## config.mk

```make
export PLATFORM = asap7
export DESIGN_NAME = pc_sequencer
export DESIGN_NICKNAME = d
export VERILOG_FILES = /design/src/rtl/pc_sequencer_pkg.sv /design/src/rtl/pc_sequencer_fetch_timer.sv /design/src/rtl/pc_sequencer.sv
export SDC_FILE = /design/constraint.sdc
export NUM_CORES = 1
export LEC_CHECK = 0
export BUFFER_PORTS_ARGS = -buffer_cell BUFx2_ASAP7_75t_R
export CORE_MARGIN = 3
export CORE_UTILIZATION = 30
export CORNER = TC
export CTS_BUF_LIST = BUFx4_ASAP7_75t_R BUFx8_ASAP7_75t_R
export CTS_CLUSTER_DIAMETER = 10
export DETAILED_ROUTE_END_ITERATION = 8
export SLEW_MARGIN = 10
export SYNTH_ARGS = -nofsm -noshare
export SYNTH_HDL_FRONTEND = slang
export SYNTH_SLANG_ARGS = --single-unit
export TNS_END_PERCENT = 5
```

## constraint.sdc

```tcl
# times in ps, capacitances in fF
create_clock -name clk -period 430 [get_ports clk]
set_input_delay 21.5 -clock clk [delete_from_list [all_inputs] [get_ports clk]]
set_output_delay 21.5 -clock clk [all_outputs]
set_load 1 [all_outputs]
```

## src/rtl/pc_sequencer_pkg.sv

```systemverilog
// pc_sequencer_pkg: shared state encoding and width constants for the PC sequencer
package pc_sequencer_pkg;
  localparam int PC_W = 30;
  localparam int INSTR_W = 32;
  localparam logic [PC_W-1:0] DEF_RESET_PC = '0;
  typedef enum logic [1:0] {ST_BOOT, ST_FETCH, ST_EXEC, ST_HALT} state_t;
endpackage

```

## src/rtl/pc_sequencer_fetch_timer.sv

```systemverilog
// fetch_timer: counts unacknowledged fetch cycles and flags the timeout cycle (TIMEOUT=0 disables)
module fetch_timer #(
  parameter int TIMEOUT = 16
) (
  input  logic clk,
  input  logic rst,
  input  logic clr,
  input  logic en,
  output logic expire
);
  localparam int TW = TIMEOUT > 1 ? $clog2(TIMEOUT) : 1;
  logic [TW-1:0] cnt_q, cnt_d;
  always_comb begin
    cnt_d = clr ? '0 : en ? cnt_q + TW'(1) : cnt_q;
    expire = (TIMEOUT != 0) && en && (cnt_q == TW'(TIMEOUT - 1));
  end
  always_ff @(posedge clk or posedge rst)
    if (rst) cnt_q <= '0;
    else cnt_q <= cnt_d;
endmodule

```

## src/rtl/pc_sequencer.sv

```systemverilog
// pc_sequencer: owns the word-PC, fetches over req/ack, presents one EXEC phase, then commits next_pc
module pc_sequencer import pc_sequencer_pkg::*; #(
  parameter logic [PC_W-1:0] RESET_PC = DEF_RESET_PC,
  parameter int FETCH_TIMEOUT = 16,
  parameter int CNT_W = 32
) (
  input  logic               clk,
  input  logic               rst,
  input  logic [PC_W-1:0]    next_pc,
  input  logic               stall,
  input  logic               halt_req,
  output logic               imem_req,
  output logic [PC_W-1:0]    imem_addr,
  input  logic               imem_ack,
  input  logic [INSTR_W-1:0] imem_rdata,
  output logic [PC_W-1:0]    cur_pc,
  output logic [PC_W-1:0]    link_pc,
  output logic [INSTR_W-1:0] instr,
  output logic               instr_valid,
  output logic [CNT_W-1:0]   retired,
  output logic               fetch_fault,
  output logic               halted
);
  state_t state_q, state_d;
  logic [PC_W-1:0] cur_pc_q, cur_pc_d;
  logic [INSTR_W-1:0] instr_q, instr_d;
  logic [CNT_W-1:0] retired_q, retired_d;
  logic fault_q, fault_d, in_fetch, timeout;
  assign in_fetch = state_q == ST_FETCH;
  fetch_timer #(.TIMEOUT(FETCH_TIMEOUT)) u_timer (
    .clk(clk),
    .rst(rst),
    .clr(!in_fetch || imem_ack),
    .en(in_fetch && !imem_ack),
    .expire(timeout)
  );
  always_comb begin
    state_d = state_q;
    cur_pc_d = cur_pc_q;
    instr_d = instr_q;
    retired_d = retired_q;
    fault_d = fault_q;
    case (state_q)
      ST_BOOT: state_d = ST_FETCH;
      ST_FETCH:
        if (imem_ack) begin
          instr_d = imem_rdata;
          state_d = ST_EXEC;
        end else if (timeout) begin
          fault_d = 1'b1;
          state_d = ST_HALT;
        end
      ST_EXEC:
        if (halt_req) begin
          retired_d = retired_q + CNT_W'(1);
          state_d = ST_HALT;
        end else if (!stall) begin
          cur_pc_d = next_pc;
          retired_d = retired_q + CNT_W'(1);
          state_d = ST_FETCH;
        end
      default: ;
    endcase
  end
  always_ff @(posedge clk or posedge rst)
    if (rst) begin
      state_q <= ST_BOOT;
      cur_pc_q <= RESET_PC;
      instr_q <= '0;
      retired_q <= '0;
      fault_q <= 1'b0;
    end else begin
      state_q <= state_d;
      cur_pc_q <= cur_pc_d;
      instr_q <= instr_d;
      retired_q <= retired_d;
      fault_q <= fault_d;
    end
  assign imem_req = in_fetch;
  assign imem_addr = cur_pc_q;
  assign cur_pc = cur_pc_q;
  assign link_pc = cur_pc_q + PC_W'(1);
  assign instr = instr_q;
  assign instr_valid = state_q == ST_EXEC;
  assign retired = retired_q;
  assign fetch_fault = fault_q;
  assign halted = state_q == ST_HALT;
endmodule

```

==> flow_summary.ini, run 1 <==
[power]
p_per_area_nw_per_um2 = 3620
leakage_nw = 103
ir_worst_vdd_mv = 1.38

[logic_synthesis]
synth-seq-cells = 101
synth_common_cells = DFFASRHQNx1, INVx1, OA21x2
synthSimpleGateAreaFrac = 0.125
synth_top_area_cell = DFFASRHQNx1
async_reset_ff_frac = 1.00
synth_cell_types = 24
synth_xor_area_frac = 0.0952
syn_area_um2 = 78.0
syn_inst = 546
synth-adder-area-share = 0
synth_seq_area_share = 0.491
yosysWarnings = 1
syn_avg_cell_area_um2 = 0.143
ys_top_cells_by_area = DFFASRHQNx1, OA21x2, XNOR2x2, AO21x1, INVx1
synth-compound-area-share = 0.184
synth_comb_area_leader = compound AO/OA/AOI/OAI gates
synth_top_area_share = 0.491
ys.flop_type = DFFASRHQNx1

[timing]
timing.fmax_mhz = 2400
finalWorstSetupSlack_ps = 13.3
holdWs_ps = -0.260
finalCritPeriodShare = 0.969
period_minus_slack_ps = 417
tightest_slew_ps = 249
hold_viol = 1
setup_viol = 0
grt_setup_unrepaired = false
skew_ps = 7.05
tns_ps = 0
slew_viol_final = 0
max_slew_margin = 0.223

[critical_path]
cp_slowest_cell = DFFASRHQNx1
critPathKind = flip-flop to output pin
cp_max_fo = 4
cp_num_cells = 6
required_ps = 409
crit_chain = OR5x1, OR5x1, OR3x1, OR4x1, XNOR2x1, BUFx2
cp_top_family = simple AND/OR/NAND/NOR gates
start_kind = flip-flop
reg2regPathDepth = 5
cp-startpoint = cur_pc[2]
crit_buf_inv = 1
cp_common_cell = OR5x1
critPathMaxStageDelay_ps = 71
r2r-start = retired[16]
crit_arrival_ps = 395
end_kind = output pin

[detailed_routing]
drc = 0
drt-pass1-iter-count = 4
via_per_inst = 5.98
routed_wl_mm = 2.50
m2Wirelength_um = 819
dr_wl_m4_um = 419
drt_iter0_drc = 128
routed-wl-m3_mm = 1.10
wl_per_cell_um = 2.19
drtAntennaViolNets = 0
vias = 6847

[global_route]
grt_pass1_vias = 6308
grt_max_degree = 70
grt_use_total = 0.0595
gr-total-overflow = 0
grt_pass1_wl_mm = 3.64

[place]
dp.cells = 942
port_buffers = 224
gp_congestion = 0.528
place_ws_ps = 70.9
postPlaceCellArea_um2 = 99.0
hpwl_mm = 1.92

[clock_tree]
clk_path_buf_depth = 2
cts-root-buf = BUFx4
cts_resized = 0
clkTransAtPathRegs_ps = 35
numCtsBuffers = 9
clkLatencyLatePin_ps = 70
htree_levels = 3
clock-sinks = 101
tritoncts = built

[finish]
final_nets = 1091
diodes = 0
final_area_um2 = 115
area_growth_pct = 47.7
final_layout_size_suffix_gt1_frac = 0.550
n_fill_cell = 1322
final_cells = 1145

[run_status]
status = finished with violations
violations = negative hold slack

[hold_path]
min_path_type = input port to async pin

[die]
io_pins = 225
start_util = 0.309
coreArea_um2 = 252
die_y_um = 22.1
die_w_um = 22.1
die-area_um2 = 489
rows = 58

[run]
max_cap_violations = 0
## cell type report
cell class	instances	area, um^2	area share
Clock inverter	7	1.49	0.0129
Timing Repair Buffer	418	30.7	0.267
Sequential cell	101	38.3	0.332
Tap cell	116	3.38	0.0294
Multi-Input combinational cell	292	31.5	0.274
Clock buffer	9	0.919	0.00797
Tie cell	101	4.42	0.0384
Inverter	101	4.45	0.0386
## layout by cell type, fill, tap and decap left out, types with 3 or more instances in the layout
master,instances
BUFx2,404
DFFASRHQNx1,101
TIEHIx1,101
INVx1,100
OA21x2,65
AO21x1,63
XNOR2x2,41
OR3x1,27
OR4x1,20
AND2x2,13
BUFx3,13
OR5x1,11
OAI21x1,10
BUFx4,9
NOR2x1,8
AOI21x1,7
OR2x2,7
AND3x1,4
NAND2x1,3
NOR3x1,3
XNOR2x1,3
INVx6,3
## registers in the layout (all words and copies together), names as in the netlist
register       count
retired           32
instr             32
cur_pc            30
state_q            2
u_timer.cnt_q      4
fetch_fault        1
## worst paths after layout
kind / end / slack, ps
worst max-delay path: link_pc[25] / 13
min in group clk: instr[30] / 4
worst min register to register: fetch_fault / 54
max in group asynchronous: instr[26] / 321
worst min-delay path: retired[7] / -0.3
worst max register to register: retired[29] / 92
## metrics by stage
stage | total power [mW] | utilization | hold WS (ps)
CTS | 0.420 | 0.452 | 0.218
floorplan | 0.216 | - | 32.2
global route | 0.433 | 0.457 | 0.177
detailed placement | 0.236 | 0.393 | 48.9
finish | 0.417 | 0.457 | -0.260
global placement | 0.236 | 0.393 | 48.7
## where the power goes
group | internal (mW) | switching (mW)
combinational | 0.0352 | 0.0315
clock | 0.0518 | 0.114
sequential | 0.179 | 0.00529
total | 0.266 | 0.151
## routing by layer
layer | vias to the layer above | share of wire | global-route usage
M1 | 2601 | - | -
M2 | 3670 | 0.33 | 0.113
M3 | 448 | 0.44 | 0.112
M4 | 122 | 0.17 | 0.0466
M5 | 4 | 0.064 | 0.0224
M6 | 2 | 0 | 0
M7 | - | 0 | 0
## what timing repair did
| item | in CTS | in global routing |
|---|---|---|
| setup buffers | 3 | 4 |
| hold buffers | 167 | 13 |
| pin swaps | 1 | 3 |
| setup endpoints to repair | 5 | 1 |
| hold endpoints to repair | 73 | 13 |
## logic make-up after synthesis
logic type	count (synthesis)
AOI/OAI and AO/OA	146
xor gates and xnor gates	46
buffers and inverters	152
DFF	101
other	1
and+or+nand+nor	100
## worst reg2reg max path, stage delays in order (launching register included)
cell	delay, ps
DFFASRHQNx1	85
OR5x1	65
OR5x1	52
OR5x1	57
OR3x1	34
XNOR2x2	29
(Power assumes the default switching activity.)
==> inputs of run 2 (changes only) <==
CORE_MARGIN = 2   (was 3)
==> flow_summary.ini, run 2 (synthesis results as in run 1) <==
[run_status]
status = finished clean

[timing]
tightest_slew_ps = 223
hold_viol = 0
timing.fmax_mhz = 2420
max_slew_margin = 0.302
period_minus_slack_ps = 414
grt_setup_unrepaired = false
tns_ps = 0
skew_ps = 5.80
slew_viol_final = 0
finalCritPeriodShare = 0.963
setup_viol = 0

[critical_path]
r2r-start = retired[19]
cp-startpoint = cur_pc[8]
cp_common_cell = OR5x1
critPathKind = flip-flop to output pin
required_ps = 409
crit_arrival_ps = 392
critPathMaxStageDelay_ps = 82
crit_chain = OR5x1, OR3x1, OR5x1, NOR2x1, XNOR2x2, BUFx2
rr_endpoint = retired[29]
regToRegSetupSlack_ps = 91
cp_slowest_cell = DFFASRHQNx1
reg2regPathDepth = 5
start_kind = flip-flop
end_kind = output pin
cp_max_fo = 5

[global_route]
grt_use_total = 0.0626
grt_pass1_vias = 6122
gr-total-overflow = 0
grt_pass1_wl_mm = 3.31
grt_max_degree = 57

[die]
die-area_um2 = 405
die_w_um = 20.1
start_util = 0.305
coreArea_um2 = 255
die_y_um = 20.1
rows = 59
io_pins = 225

[clock_tree]
tritoncts = built
numCtsBuffers = 9
clkLatencyLatePin_ps = 69
clk_path_buf_depth = 2
cts-root-buf = BUFx4
cts_resized = 0
clock-sinks = 101
clkTransAtPathRegs_ps = 35
htree_levels = 3

[hold_path]
holdPathEnd = instr[16]
hp-start = imem_rdata[16]
min_path_type = input port to flip-flop
holdPathStages = 4

[finish]
final_cell_mix = BUFx2, DFFASRHQNx1, TIEHIx1
final_nets = 1066
final_layout_size_suffix_gt1_frac = 0.539
area_growth_pct = 45.2
final_common_cell = BUFx2
diodes = 0

[power]
p_per_area_nw_per_um2 = 3560
internal_power_mw = 0.263
power_mw = 0.403
leakage_nw = 98.4
p_seq_frac = 0.456
p_switching_mw = 0.140
pwr-share-clk = 0.376
sw_frac_of_total = 0.348
ir_worst_vdd_mv = 1.65
p_comb_frac = 0.168

[place]
hpwl_mm = 1.64
port_buffers = 224
gp_congestion = 0.537

[detailed_routing]
drt_iter0_drc = 82
routed_wl_mm = 2.19
wl_per_cell_um = 1.95
drc = 0
vias = 6699
via_per_inst = 5.97
drt-pass1-iter-count = 4
drtAntennaViolNets = 0

[run]
max_cap_violations = 0
-- run 2: cell types whose count changed in the layout (fill, tap and decap cells not counted) --
cell          before  now
BUFx2            404  382
INVx3              1    4
INVx6              3    1
INVx8              1    0
CKINVDCx8          1    0
BUFx3             13   10
CKINVDCx6p67       1    0
CKINVDCx5p33       1    3
-- run 2: what timing repair did --
item | 4_1_cts | 5_1_grt
hold buffers | 136 | 22
pin swaps | 1 | 1
endpoints found under the setup margin | 5 | 2
setup buffers | 3 | 3
hold endpoints to repair | 118 | 32
-- run 2: routing by layer --
layer / part of all wire / up-vias / wire, um / track usage
M1: - / 2552 / - / -
M2: 0.38 / 3594 / 828 / 0.135
M3: 0.45 / 434 / 986 / 0.120
M4: 0.12 / 119 / 262 / 0.0305
M5: 0.051 / 0 / 112 / 0.0217
M6: 0 / 0 / 0 / 0
M7: 0 / - / 0 / 0
-- run 2: power by group through the flow --
stage	registers (mW)	clock network, mW	logic, mW
after CTS	0.184	0.156	0.0645
after global placement	0.190	0	0.0446
after detailed placement	0.190	0	0.0447
after global routing	0.184	0.163	0.0718
final	0.184	0.152	0.0677
after floorplan	0.190	0	0.0260
-- run 2: cell type report --
type | instances | area [um^2]
fill | 1272 | 142
clock inverter | 7 | 1.30
inverter | 101 | 4.45
multi-input combinational | 292 | 31.5
timing repair buffer | 393 | 28.9
sequential | 101 | 38.3
tap | 118 | 3.44
clock buffer | 9 | 0.919
tie | 101 | 4.42
-- run 2: how the worst max path moves through the flow --
| stage | slack, ps | endpoint |
|---|---|---|
| final | 16 | link_pc[21] |
| after detailed placement | 72 | link_pc[25] |
| after floorplan | 107 | link_pc[25] |
| after global routing | 3 | link_pc[21] |
| after global placement | 75 | link_pc[25] |
| after CTS | 7 | link_pc[25] |
-- run 2: critical path: cells and delay by family, from the launching register on --
family                 cells  cell delay (ps)
XOR/XNOR                   1               38
buffers and inverters      1               20
flip-flops                 1               82
AND/OR/NAND/NOR            4              182
-- run 2: per-stage QoR --
step                      std cells  utilization  setup WS [ps]  hold WS [ps]  area, um^2
after CTS                      1097        0.436           6.74        0.0324         111
after floorplan                 646            -            107          32.2        82.3
after detailed placement        942        0.387           72.3          48.8        98.9
after global routing           1122        0.443           3.03        0.0427         113
after global placement          942        0.387           74.7          48.7        98.9
final                          1122        0.443           16.1          4.81         113
==> inputs of run 3 (changes only) <==
==> constraint.sdc (replaced) <==
# times in ps, capacitances in fF
create_clock -name clk -period 460 [get_ports clk]
set_input_delay 92 -clock clk [delete_from_list [all_inputs] [get_ports clk]]
set_output_delay 92 -clock clk [all_outputs]
set_load 1 [all_outputs]
==> flow_summary.ini, run 3 (synthesis results as in run 1) <==
[run_status]
status = finished with violations
violations = negative setup slack

[power]
p_per_area_nw_per_um2 = 3550
leakage_nw = 89.3
ir_worst_vdd_mv = 1.43

[critical_path]
end_kind = output pin
regToRegSetupSlack_ps = 115
r2r-start = retired[19]
crit_arrival_ps = 381
rr_endpoint = retired[29]
reg2regPathDepth = 5
start_kind = flip-flop
required_ps = 368
cp_max_fo = 3
critPathKind = flip-flop to output pin

[global_route]
grt_pass1_wl_mm = 3.17
gr-total-overflow = 0
grt_use_total = 0.0608
grt_pass1_vias = 5568
grt_max_degree = 49

[finish]
area_growth_pct = 31.4
final_nets = 916
utilization = 0.401
diodes = 0
final_common_cell = BUFx2
area.sequential_um2 = 38.3
multi_input_area_um2 = 31.5
n_fill_cell = 1327
final_cell_mix = BUFx2, DFFASRHQNx1, TIEHIx1
final_layout_size_suffix_gt1_frac = 0.458

[die]
rows = 59
die_y_um = 20.1
coreArea_um2 = 255
die-area_um2 = 405
io_pins = 225
die_w_um = 20.1
start_util = 0.305

[timing]
hold_viol = 0
setup_viol = 10
grt_setup_unrepaired = true
max_slew_margin = 0.268
slew_viol_final = 0
holdWs_ps = 38.1
finalCritPeriodShare = 1.03
timing.fmax_mhz = 2110
tightest_slew_ps = 234
skew_ps = 6.37
period_minus_slack_ps = 473
finalWorstSetupSlack_ps = -13.2

[place]
hpwl_mm = 1.66
port_buffers = 224
gp_congestion = 0.537

[detailed_routing]
drtAntennaViolNets = 0
m2Wirelength_um = 796
drt-pass1-iter-count = 4
dr.max_layer_used = M5
wl_per_cell_um = 2.15
routed_wl_mm = 2.09
drt_iter0_drc = 125
routed-wl-m3_um = 863
vias = 6013
via_per_inst = 6.19
dr_wl_m4_um = 289
drc = 0

[clock_tree]
clk_path_buf_depth = 2
cts-root-buf = BUFx4
clock-sinks = 101
clkLatencyLatePin_ps = 70
numCtsBuffers = 9
tritoncts = built
htree_levels = 3
clkTransAtPathRegs_ps = 35
cts.hold.buffers_added = 0

[hold_path]
min_path_type = input port to flip-flop
holdPathEnd = instr[23]
hp-start = imem_rdata[23]
holdPathStages = 2

[run]
max_cap_violations = 0
[run 3: changes by cell type in the layout (fill, tap and decap cells not counted)]
| cell | delta |
|---|---|
| CKINVDCx6p67 | +2 |
| INVx5 | +1 |
| CKINVDCx5p33 | -3 |
| INVx4 | +2 |
| INVx3 | -3 |
| BUFx2 | -166 |
| INVx8 | +1 |
| BUFx3 | +16 |
[run 3: how the worst max path moves through the flow]
stage,start,endpoint,slack [ps],cells past startpoint
floorplan,cur_pc[0],link_pc[25],67,5
global placement,cur_pc[1],link_pc[25],35,6
detailed placement,cur_pc[1],link_pc[25],31,6
CTS,cur_pc[4],link_pc[25],-18,6
global route,cur_pc[4],link_pc[25],-26,6
finish,cur_pc[1],link_pc[25],-13,6
[run 3: area by class of cell]
class / instances / share of cell area
Clock buffer: 9 / 0.00897
Clock inverter: 7 / 0.0121
Sequential cell: 101 / 0.374
Multi-Input combinational cell: 292 / 0.308
Timing Repair Buffer: 243 / 0.177
Inverter: 101 / 0.0434
Tie cell: 101 / 0.0431
Tap cell: 118 / 0.0336
[run 3: power breakdown]
part	switching, mW	leakage, nW	internal (mW)
Clock	0.103	2.12	0.0469
Sequential	0.00490	15.8	0.167
Combinational	0.0236	71.4	0.0178
Total	0.132	89.3	0.232
[run 3: through the flow]
step | total power, mW | setup TNS (ps) | area [um^2] | std cells | worst slack [ps]
after floorplan | 0.202 | 0 | 82.3 | 646 | 67.0
after global placement | 0.220 | 0 | 99.2 | 945 | 35.3
after detailed placement | 0.220 | 0 | 99.2 | 945 | 31.4
after CTS | 0.368 | -92.0 | 102 | 969 | -17.7
after global routing | 0.378 | -233 | 102 | 972 | -26.5
final | 0.364 | -65.8 | 102 | 972 | -13.2
[run 3: what timing repair did]
item                                    in CTS  in global routing
gates resized for setup                      7                  1
setup buffers                                8                  3
endpoints found under the setup margin      17                 14
pin swaps                                   11                  6
[run 3: worst max-delay path, stage by stage, from the launching register on]
cell	delay, ps
DFFASRHQNx1	65
OR5x1	58
OR5x1	61
OR3x1	41
OR4x1	44
XNOR2x1	23
BUFx3	19
[run 3: layer usage]
| layer | vias up | GRT usage |
|---|---|---|
| M2 | 3264 | 0.130 |
| M4 | 117 | 0.0387 |
| M7 | - | 0 |
| M6 | 0 | 0 |
| M3 | 381 | 0.104 |
| M5 | 0 | 0.0296 |
| M1 | 2251 | - |
